==> src/rtl/blue_alu_core.sv <==
// blue_alu_core: A/B accumulator ALU with ZNC flags, iterative shift and multiply.
// Define BLUE_MUL_EN to build the shift-and-add multiplier (opcode 11); otherwise opcode 11 is illegal.
module blue_alu_core #(
  parameter int WIDTH = 16,
  parameter int SHW = $clog2(WIDTH) + 1
) (
  input  logic             clk,
  input  logic             rst_n,
  input  logic             en,
  input  logic             op_valid,
  output logic             op_ready,
  input  logic [3:0]       op,
  input  logic [WIDTH-1:0] imm,
  output logic [WIDTH-1:0] A_out,
  output logic [WIDTH-1:0] B_out,
  output logic [2:0]       znc_out,
  output logic             done,
  output logic             illegal
);
  localparam int CW = $clog2(WIDTH) + 1;
  typedef enum logic [1:0] {
    IDLE,
    SHIFT
`ifdef BLUE_MUL_EN
    , MUL
`endif
  } state_t;
  state_t state;
  logic [CW-1:0] cnt, amt;
  logic [WIDTH-1:0] sr, sh_src, res;
  logic sdir, sh_dir, res_c, wr_a, wr_f, ill, go_sh, go_mul;
  logic [WIDTH:0] sh_nx, sum, dif;
`ifdef BLUE_MUL_EN
  logic [2*WIDTH-1:0] prod, mul_src, mul_nx;
  logic [WIDTH:0] mul_hi;
  // Right-shifting product: multiplier bits leave the low half as partial sums fill the high half
  always_comb begin
    mul_src = state == MUL ? prod : {{WIDTH{1'b0}}, B_out};
    mul_hi = {1'b0, mul_src[2*WIDTH-1:WIDTH]} + (mul_src[0] ? {1'b0, A_out} : '0);
    mul_nx = {mul_hi, mul_src[WIDTH-1:1]};
  end
`endif
  assign op_ready = en && state == IDLE;
  always_comb begin
    sh_src = state == SHIFT ? sr : A_out;
    sh_dir = state == SHIFT ? sdir : op[1];
    sh_nx = sh_dir ? {sh_src[0], 1'b0, sh_src[WIDTH-1:1]} : {sh_src, 1'b0};
    amt = 32'(imm[SHW-1:0]) > 32'(WIDTH) ? CW'(WIDTH) : CW'(imm[SHW-1:0]);
    sum = {1'b0, A_out} + {1'b0, B_out};
    dif = {1'b0, A_out} - {1'b0, B_out};
    res = A_out;
    res_c = 1'b0;
    wr_a = 1'b0;
    ill = 1'b0;
    go_sh = 1'b0;
    go_mul = 1'b0;
    case (op)
      4'd0, 4'd7: ;
      4'd1: begin {res_c, res} = sum; wr_a = 1'b1; end
      4'd2: begin {res_c, res} = dif; wr_a = 1'b1; end
      4'd3: begin res = A_out & B_out; wr_a = 1'b1; end
      4'd4: begin res = A_out | B_out; wr_a = 1'b1; end
      4'd5: begin res = A_out ^ B_out; wr_a = 1'b1; end
      4'd6: begin res = imm; wr_a = 1'b1; end
      4'd8: begin res = B_out; wr_a = 1'b1; end
      4'd9, 4'd10:
        if (amt >= CW'(2)) go_sh = 1'b1;
        else begin
          {res_c, res} = amt == '0 ? {1'b0, A_out} : sh_nx;
          wr_a = 1'b1;
        end
`ifdef BLUE_MUL_EN
      4'd11: go_mul = 1'b1;
`endif
      4'd12: {res_c, res} = dif;
      default: ill = 1'b1;
    endcase
    wr_f = wr_a || op == 4'd12;
  end
  always_ff @(posedge clk or negedge rst_n)
    if (!rst_n) begin
      state <= IDLE;
      A_out <= '0;
      B_out <= '0;
      znc_out <= '0;
      cnt <= '0;
      sr <= '0;
      sdir <= 1'b0;
      done <= 1'b0;
      illegal <= 1'b0;
`ifdef BLUE_MUL_EN
      prod <= '0;
`endif
    end else begin
      done <= 1'b0;
      illegal <= 1'b0;
      if (en)
        case (state)
          IDLE:
            if (op_valid) begin
              if (wr_a) A_out <= res;
              if (wr_f) znc_out <= {res == '0, res[WIDTH-1], res_c};
              if (op == 4'd7) B_out <= imm;
              if (op == 4'd8) B_out <= A_out;
              done <= !(go_sh || go_mul);
              illegal <= ill;
              if (go_sh) begin
                state <= SHIFT;
                sr <= sh_nx[WIDTH-1:0];
                sdir <= op[1];
                cnt <= amt - CW'(1);
              end
`ifdef BLUE_MUL_EN
              if (go_mul) begin
                state <= MUL;
                prod <= mul_nx;
                cnt <= CW'(WIDTH - 1);
              end
`endif
            end
          SHIFT:
            if (cnt == CW'(1)) begin
              A_out <= sh_nx[WIDTH-1:0];
              znc_out <= {sh_nx[WIDTH-1:0] == '0, sh_nx[WIDTH-1], sh_nx[WIDTH]};
              done <= 1'b1;
              state <= IDLE;
            end else begin
              sr <= sh_nx[WIDTH-1:0];
              cnt <= cnt - CW'(1);
            end
`ifdef BLUE_MUL_EN
          MUL:
            if (cnt == CW'(1)) begin
              A_out <= mul_nx[WIDTH-1:0];
              znc_out <= {mul_nx[WIDTH-1:0] == '0, mul_nx[WIDTH-1], |mul_nx[2*WIDTH-1:WIDTH]};
              done <= 1'b1;
              state <= IDLE;
            end else begin
              prod <= mul_nx;
              cnt <= cnt - CW'(1);
            end
`endif
          default: state <= IDLE;
        endcase
    end
endmodule

==> config.mk <==
export PLATFORM = asap7
export DESIGN_NAME = blue_alu_core
export DESIGN_NICKNAME = d
export VERILOG_FILES = /design/src/rtl/blue_alu_core.sv
export SDC_FILE = /design/constraint.sdc
export NUM_CORES = 1
export LEC_CHECK = 0
export CAP_MARGIN = 10
export CORE_ASPECT_RATIO = 0.5
export CORE_MARGIN = 2
export CORE_UTILIZATION = 45
export CORNER = BC
export CTS_CLUSTER_SIZE = 14
export DETAILED_ROUTE_END_ITERATION = 7
export DONT_BUFFER_PORTS = 1
export HOLD_SLACK_MARGIN = 6.0
export SLEW_MARGIN = 20
export SYNTH_ARGS = -nofsm -noshare
export SYNTH_HDL_FRONTEND = slang
export SYNTH_SLANG_ARGS = --single-unit
==> constraint.sdc <==
# times in ps, capacitances in fF
create_clock -name clk -period 360 [get_ports clk]
set_clock_uncertainty 10 [all_clocks]
set_input_delay 72 -clock clk [delete_from_list [all_inputs] [get_ports clk]]
set_output_delay 72 -clock clk [all_outputs]
set_load 5 [all_outputs]
==> results of run 1 <==
==> how the worst min path moves through the flow <==
stage,start,to,slack (ps)
global route,op[3],illegal,20
detailed placement,znc_out[0],znc_out[0],29
CTS,op[3],illegal,19
floorplan,znc_out[0],znc_out[0],27
finish,rst_n,A_out[1],21
global placement,znc_out[0],znc_out[0],29
==> synthesized netlist by cell type (all sizes together) <==
library cell   n  share of area
OR2           30          0.024
XNOR2         27          0.039
NOR2          26          0.021
NOR3           6         0.0087
AO211          4         0.0084
MAJ           18          0.021
AND5           9          0.011
OR3           36          0.028
FA             2         0.0037
OA211         59          0.062
OR5            2         0.0021
OA31           3         0.0059
AO31           3         0.0063
OA221          3         0.0063
XOR2          11          0.016
TIEHI          1        0.00040
AOI21         38          0.040
NAND3          4         0.0058
OA21          56          0.052
OA222          4         0.0063
AND2          46          0.036
OR4           17          0.016
AND3          48          0.038
AND4          27          0.025
BUF           81          0.056
OA22           8          0.011
AO221         14          0.018
AOI221         1         0.0018
NAND2         84          0.066
AOI211        11          0.017
INV           73          0.030
AO222          1         0.0016
AO21          79          0.062
AO22           4         0.0047
AO32           6         0.0063
OA33           2         0.0026
OAI21         26          0.027
DFFASRHQN     60           0.21
OAI22          4         0.0053
==> worst max-delay path, stage by stage (launching register included) <==
cell and delay, ps:
DFFASRHQNx1 65, INVx2 43, AO221x1 41, OA33x2 24
OA21x2 16, OA21x2 18, AND4x1 24, AND5x1 31
AND4x1 25, AND4x1 23, OA22x2 16
==> through the flow <==
| step | power [mW] | cells | worst slack (ps) | hold slack [ps] | utilization |
|---|---|---|---|---|---|
| detailed placement | 2.69 | 1076 | 12.5 | 28.6 | 0.491 |
| CTS | 2.96 | 1095 | 15.5 | 19.5 | 0.501 |
| global route | 3.07 | 1095 | 6.95 | 19.8 | 0.501 |
| global placement | 2.69 | 1075 | 12.5 | 28.9 | 0.490 |
| floorplan | 2.35 | 993 | 2.36 | 27.3 | - |
| finish | 2.98 | 1095 | 13.3 | 21.1 | 0.501 |
==> layer usage <==
layer / routed length, um / share of wire
M6: 6 / 0.0017
M2: 1360 / 0.38
M7: 0 / 0
M4: 650 / 0.18
M5: 115 / 0.032
M3: 1440 / 0.40
==> power by group <==
group	internal (mW)	switching, mW
Clock	0.128	0.123
Combinational	1.02	1.16
Sequential	0.401	0.148
Total	1.55	1.43
==> area by class of cell <==
type                       instances  area (um2)  area share
multi-input combinational        719        78.4       0.656
inverter                          73        3.31      0.0277
tie                               60        2.62      0.0219
sequential                        60        22.7       0.190
timing repair buffer              87        7.92      0.0662
tap                               80        2.33      0.0195
clock buffer                      10        1.65      0.0138
clock inverter                     6       0.583     0.00488
==> registers in the layout, indices dropped and copies added (netlist names) <==
name     cells
state        1
znc_out      3
cnt          5
done         1
A_out       16
sr          16
sdir         1
illegal      1
B_out       16
==> logic make-up (layout without fill, tap and decap cells) <==
family                     after synthesis  in the layout  share of synthesized area
adders and majority gates               20             20                     0.0250
buffers and inverters                  154            176                     0.0861
xor gates and xnor gates                38             38                     0.0552
DFF                                     60             60                      0.205
and+or+nand+nor                        335            335                      0.282
other                                    1             60                   0.000395
AOI/OAI and AO/OA                      326            326                      0.346
==> results.tsv, run 1 <==
metric	value	unit
endpoint	znc_out[2]	
ant_nets	0	
power_density	24900	nW/um2
io_buffers	0	
use_m4	0.0579	
period_share	0.963	
h-tree-depth	3	
worst_pin_slew	124	ps
min_period	347	ps
cts_resized	0	
p_leak	75.6	nW
slew_viol_final	0	
reg2reg_slack	13	ps
grt_pass1_vias	8365	
maxCapViolations	0	
clockRootBuffer	BUFx8	
slew_headroom	0.612	
nets	1036	
postCtsSetupBuffers	0	
clock_sinks	60	
cts_hold_buf	3	
clock_latency	44	ps
routed_wl	3.57	mm
cts_buffer_depth	2	
syn_area	111	um2
routabilityCongestion	0.650	
drt_first_pass_iters	4	
synth_cell_types	48	
hold_class	in -> async	
antenna_cells	0	
start_kind	flop	
place_area	117	um2
grtUsagem2	0.271	
clock.fmax	2.88	GHz
grt.busiest_layer	M2	
fin_setup_tns	0	ps
area_growth	7.99	%
fp.dieW	26.2	um
arrival	368	ps
yosysWarnings	1	
worst-path-max-fanout	25	
nFillCells	1320	
peakVddDrop	10.2	mV
rr_worst_depth	10	
crit_start	state[0]	
final_cell_mix	NAND2x1, AO21x1, BUFx3, INVx1	
grt_start_max_net_pins	37	
drt_iter0_drc	300	
status	completed	
avgSynthCellArea	0.119	um2
end_kind	flop	
synthCells	934	
ios	62	
mostFrequentLayoutCell	NAND2x1	
core_area	239	um2
route.detailed.drc	0	
layout-drive-gt1-share	0.382	
routed_via_density	9.22	
rows	40	
timing.rr.start	state[0]	
final-hold-violation-count	0	
worstReg2RegEnd	znc_out[2]	
die_area	395	um2
finalSetupViolations	0	
ys_seq_area_frac	0.205	
rsz0062_at_grt	no	
cts-buffers-inserted	9	
wl_per_cell	3.26	um
worstSetupPathType	reg -> reg	
hpwl	2.73	mm
ys_ff_latch	60	
grt_overflow_total	0	
grt_use_m3	0.173	
worstPathRequired	381	ps
grt_use_total	0.106	
cts_tree	done	
grt_pass1_wl	5.14	mm
start_util	0.464	
vias	10100	
stdcell_area	120	um2
die_h	15.1	um
clk_pin_slew	14	ps
Power figures use the tool's default switching activity.
==> inputs of run 2 (changes only) <==
--- a/config.mk
+++ b/config.mk
@@ -8,12 +8,13 @@
 export CAP_MARGIN = 10
 export CORE_ASPECT_RATIO = 0.5
 export CORE_MARGIN = 2
-export CORE_UTILIZATION = 45
+export CORE_UTILIZATION = 40
 export CORNER = BC
 export CTS_CLUSTER_SIZE = 14
 export DETAILED_ROUTE_END_ITERATION = 7
 export DONT_BUFFER_PORTS = 1
 export HOLD_SLACK_MARGIN = 6.0
+export RECOVER_POWER = 50
 export SLEW_MARGIN = 20
 export SYNTH_ARGS = -nofsm -noshare
 export SYNTH_HDL_FRONTEND = slang
==> run 2 against run 1 <==
  * Sequential share of layout area is 0.18 points lower
  * Maximum frequency decreased by 0.51%
  * Final cell count rose by 1.1%
  * Utilization shrank 4.7 points
  * Total power grew 0.82%
  * Register-to-register slack worse by 2 ps
  * Die area increased by 9.8%
  * Design area up 0.94%
  * Flip-flop and latch count unchanged
  * Worst hold slack worse by 3.7 ps
  * Routed wire length up 0.59%
  * Largest cell class unchanged
  * Largest power group unchanged
==> results.tsv, run 2 (synthesis results as in run 1) <==
metric	value	unit	change
status	completed		
h-tree-depth	3		unchanged
critPathSlowestCell	DFFASRHQNx1		
min_path_cells	1		
routed_wl	3.59	mm	+0.59%
p_leak	76.8	nW	+1.6%
worstSetupPathType	reg -> reg		
worst_pin_slew	85.8	ps	-38.4 ps
power_density	24900	nW/um2	-0.11%
worstReg2RegEnd	znc_out[2]		
dp.cells	1087		+1.0%
end_kind	flop		
worst-path-max-fanout	9		-64%
min_to	illegal		
nets	1044		+0.77%
layout-drive-gt1-share	0.387		+0.00483
fin_setup_tns	0	ps	unchanged
routed_via_density	9.10		-1.3%
hold_class	in -> reg		
hold_path_startpoint	op[3]		
largest_registers	A_out (16), B_out (16), sr (16)		
clk_pin_slew	12	ps	-2 ps
area_growth	9.01	%	
worstPathRequired	379	ps	-2 ps
cts_buffer_depth	2		unchanged
hpwl	2.75	mm	+1.0%
die_h	15.8	um	+4.5%
cts-buffers-inserted	9		unchanged
die_area	434	um2	+9.8%
final_cell_mix	NAND2x1, AO21x1, BUFx3, INVx1		
drt_first_pass_iters	6		+2
final_cells	1107		+1.1%
critical_path.top_delay_family	simple AND/OR/NAND/NOR gates		
grt_use_total	0.0972		-0.00923
antenna_cells	0		unchanged
clockRootBuffer	BUFx8		
final_core_util	0.454		-0.0471
timing.rr.start	A_out[2]		
vias	10100		-0.23%
rsz0062_at_grt	no		
cp_num_buf_inv	1		unchanged
fin_hold_ws	17.4	ps	-3.71 ps
slew_headroom	0.732		+0.120
grt_pass1_vias	8443		+0.93%
wl_per_cell	3.24	um	-0.50%
io_buffers	0		unchanged
fp.dieW	27.5	um	+5.1%
max_stage_delay	67	ps	+2 ps
final-hold-violation-count	0		unchanged
core_area	266	um2	+11%
routabilityCongestion	0.643		-1.0%
multi_input_area	78.4	um2	unchanged
peakVddDrop	8.06	mV	-21%
clock_sinks	60		unchanged
grt_overflow_total	0		unchanged
drt_iter0_drc	291		-3.0%
nFillCells	1409		+6.7%
power	3.01	mW	+0.82%
min_period	348	ps	+1.76 ps
mostFrequentLayoutCell	NAND2x1		
slew_viol_final	0		unchanged
finalSetupViolations	0		unchanged
clock_latency	44	ps	about the same
postCtsSetupBuffers	0		unchanged
period_share	0.968		+0.00489
grt_pass1_wl	5.18	mm	+0.66%
ant_nets	0		unchanged
rows	42		+5.0%
grt_start_max_net_pins	39		+5.4%
route.detailed.drc	0		unchanged
arrival	368	ps	about the same
ios	62		unchanged
regArea	22.7	um2	unchanged
maxCapViolations	0		unchanged
start_util	0.417		-0.0476
rr_worst_depth	11		+1
clock.fmax	2.87	GHz	-0.51%
cts_resized	0		unchanged
reg2reg_slack	12	ps	-2 ps
start_kind	flop		
worstPathCellList	BUFx3 > AND2x2 > OR3x1 > OA22x2 > NAND2x1 > AOI211x1 > AO21x1 > AOI211x1 > AND5x1 > AND4x1 > OA22x2		
cts_tree	done		
-- run 2: cell count changes in the layout (fill, tap and decap cells not counted), sizes merged --
| cell | change |
|---|---|
| INV | -2 |
| BUF | +10 |
-- run 2: how the worst max path moves through the flow --
stage	start	to	slack (ps)	cells after the start
floorplan	A_out[1]	znc_out[2]	2	13
global placement	op[1]	A_out[10]	13	10
detailed placement	op[1]	znc_out[2]	9	11
CTS	B_out[0]	znc_out[2]	16	12
global route	A_out[2]	znc_out[2]	9	11
finish	A_out[2]	znc_out[2]	12	11
-- run 2: stage by stage --
step	area, um2	setup WS [ps]
after floorplan	113	2.36
after global placement	118	12.9
after detailed placement	118	9.28
after CTS	121	15.9
after global routing	121	9.45
final	121	11.5
-- run 2: metal layers --
metal | GRT usage | vias up | wire (um)
M4 | 0.0408 | 82 | 579
M2 | 0.242 | 5590 | 1390
M6 | 0 | 0 | 0
M7 | 0 | - | 0
M3 | 0.167 | 926 | 1500
M5 | 0.0253 | 0 | 120
M1 | - | 3477 | -
-- run 2: area by class of cell --
cell class	instances	share of cell area
multi-input cells	719	0.650
flip-flops and latches	60	0.188
repair buffers	95	0.0712
inverters	73	0.0274
tie cells	60	0.0217
well taps	84	0.0203
clock buffers	12	0.0184
clock inverters	4	0.00290
-- run 2: power breakdown --
part / switching, mW / leakage, nW / internal (mW)
Combinational: 1.17 / 67.4 / 1.01
Sequential: 0.143 / 7.17 / 0.401
Clock: 0.115 / 2.24 / 0.169
Total: 1.42 / 76.8 / 1.58
-- run 2: what timing repair did --
| action | 4_1_cts | 5_1_grt |
|---|---|---|
| endpoints found under the setup margin | 0 | 0 |
| endpoints found under the hold margin | 18 | 0 |
| hold buffers | 4 | 0 |
==> inputs of run 3 (changes only) <==
--- a/config.mk
+++ b/config.mk
@@ -10,6 +10,7 @@
 export CORE_MARGIN = 2
 export CORE_UTILIZATION = 40
 export CORNER = BC
+export CTS_BUF_LIST = BUFx8_ASAP7_75t_R
 export CTS_CLUSTER_SIZE = 14
 export DETAILED_ROUTE_END_ITERATION = 7
 export DONT_BUFFER_PORTS = 1
==> run 3 against run 2 <==
  * Register-to-register slack improved by 2 ps
  * Via count increased by 0.23%
  * Clock-buffer cell count decreased by 2
  * Combinational power about the same
  * Flip-flop and latch count unchanged
  * Utilization decreased by 0.13 points
  * Largest power group unchanged
  * Critical path depth increased by 1
  * Sequential power about the same
  * Critical path type unchanged
  * Final cell count unchanged
==> results.tsv, run 3 (synthesis results as in run 1) <==
metric	value	unit	change
dp.cells	1087		unchanged
peakVddDrop	7.93	mV	-1.6%
nets	1044		unchanged
hold_class	in -> reg		
grt_start_max_net_pins	39		unchanged
p_leak	76.4	nW	-0.51%
grt_use_total	0.0970		-0.000125
routed_via_density	9.12		+0.23%
worst-path-max-fanout	6		-3
clock_sinks	60		unchanged
clock_latency	44	ps	about the same
final-hold-violation-count	0		unchanged
grt_pass1_wl	5.17	mm	about the same
clkPwrFrac	0.083		-0.011
power_density	24700	nW/um2	-0.94%
mostFrequentLayoutCell	NAND2x1		
fp.dieW	27.5	um	unchanged
routabilityCongestion	0.643		unchanged
vias	10100		+0.23%
die_h	15.8	um	unchanged
largest_registers	A_out (16), B_out (16), sr (16)		
fin_ws	13.7	ps	+2.18 ps
die_area	434	um2	unchanged
worstPathRequired	379	ps	about the same
worst_pin_slew	84.6	ps	-1.14 ps
final_cell_mix	NAND2x1, AO21x1, BUFx3, INVx1		
arrival	366	ps	-2 ps
routed_wl	3.59	mm	about the same
grt_overflow_total	0		unchanged
rows	42		unchanged
drt_iter0_drc	259		-11%
finalSetupViolations	0		unchanged
layout-drive-gt1-share	0.387		unchanged
clock.fmax	2.89	GHz	+0.63%
hpwl	2.75	mm	unchanged
rsz0062_at_grt	no		
h-tree-depth	3		unchanged
pwr-share-seq	0.183		+0.002
start_util	0.417		unchanged
cts_tree	done		
core_area	266	um2	unchanged
area_growth	8.69	%	
grt_pass1_vias	8458		+0.18%
slew_headroom	0.736		+0.00357
power	2.97	mW	-1.2%
clockRootBuffer	BUFx8		
final_core_util	0.453		-0.00132
pre_cts_ws	9.28	ps	unchanged
min_period	346	ps	-2.18 ps
intPower	1.55	mW	-2.2%
io_buffers	0		unchanged
cts_buffer_depth	2		unchanged
cts-buffers-inserted	9		unchanged
switching_share	0.479		+0.00533
antenna_cells	0		unchanged
maxCapViolations	0		unchanged
final_cells	1107		unchanged
status	completed		
wl_per_cell	3.24	um	about the same
start_kind	flop		
ios	62		unchanged
ant_nets	0		unchanged
end_kind	flop		
worstSetupPathType	reg -> reg		
route.detailed.drc	0		unchanged
fin_setup_tns	0	ps	unchanged
postCtsSetupBuffers	0		unchanged
slew_viol_final	0		unchanged
drt_first_pass_iters	4		-2
comb_power_share	0.733		+0.008
clk_pin_slew	12	ps	about the same
switchingPower	1.42	mW	-0.12%
period_share	0.962		-0.00605
[run 3: metrics by stage]
step	area [um2]	hold slack [ps]
finish	120	17.7
global route	120	14.8
CTS	120	15.5
detailed placement	118	28.7
global placement	118	29.0
floorplan	113	27.3
[run 3: final timing paths]
check | startpoint | endpoint | slack (ps) | depth (start not counted)
setup / recovery | B_out[0] | znc_out[2] | 14 | 12
hold / removal | op[3] | illegal | 18 | 1
setup reg to reg | B_out[0] | znc_out[2] | 14 | 12
hold reg to reg | znc_out[0] | znc_out[0] | 30 | 1
max in group asynchronous | rst_n | cnt[4] | 296 | 1
min in group asynchronous | rst_n | sr[5] | 23 | 1
[run 3: worst max-delay path: stages (launching register included)]
cell	delay (ps)
DFFASRHQNx1	48
NOR2x1	17
FAx1	23
MAJx2	26
MAJx2	22
OR4x1	31
AND3x2	24
XNOR2x2	23
OA221x2	17
AND5x1	28
AND4x1	24
AND4x1	23
OA22x2	16
[run 3: layout make-up]
type	count	area [um2]
Fill cell	1412	145
Multi-Input combinational cell	719	78.4
Sequential cell	60	22.7
Timing Repair Buffer	95	8.59
Inverter	73	3.31
Tie cell	60	2.62
Tap cell	84	2.45
Clock buffer	10	1.75
Clock inverter	6	0.467
[run 3: power groups by stage]
stage	sequential [mW]	clock [mW]	combinational [mW]
2_1_floorplan	0.485	0	1.87
3_3_place_gp	0.546	0	2.14
3_5_place_dp	0.547	0	2.14
4_1_cts	0.542	0.251	2.16
5_1_grt	0.551	0.261	2.24
6_report	0.544	0.248	2.18
[run 3: timing repair]
item,in CTS,in global routing
hold buffers,4,0
resized for setup,0,0
endpoints found under the hold margin,18,0
[run 3: per-layer routing]
layer | wire, um | up-vias | part of all wire | track usage
M6 | 7 | 0 | 0.0019 | 0
M7 | 0 | - | 0 | 0
M2 | 1380 | 5642 | 0.38 | 0.242
M1 | - | 3477 | - | -
M3 | 1510 | 887 | 0.42 | 0.167
M5 | 119 | 3 | 0.033 | 0.0256
M4 | 574 | 89 | 0.16 | 0.0397
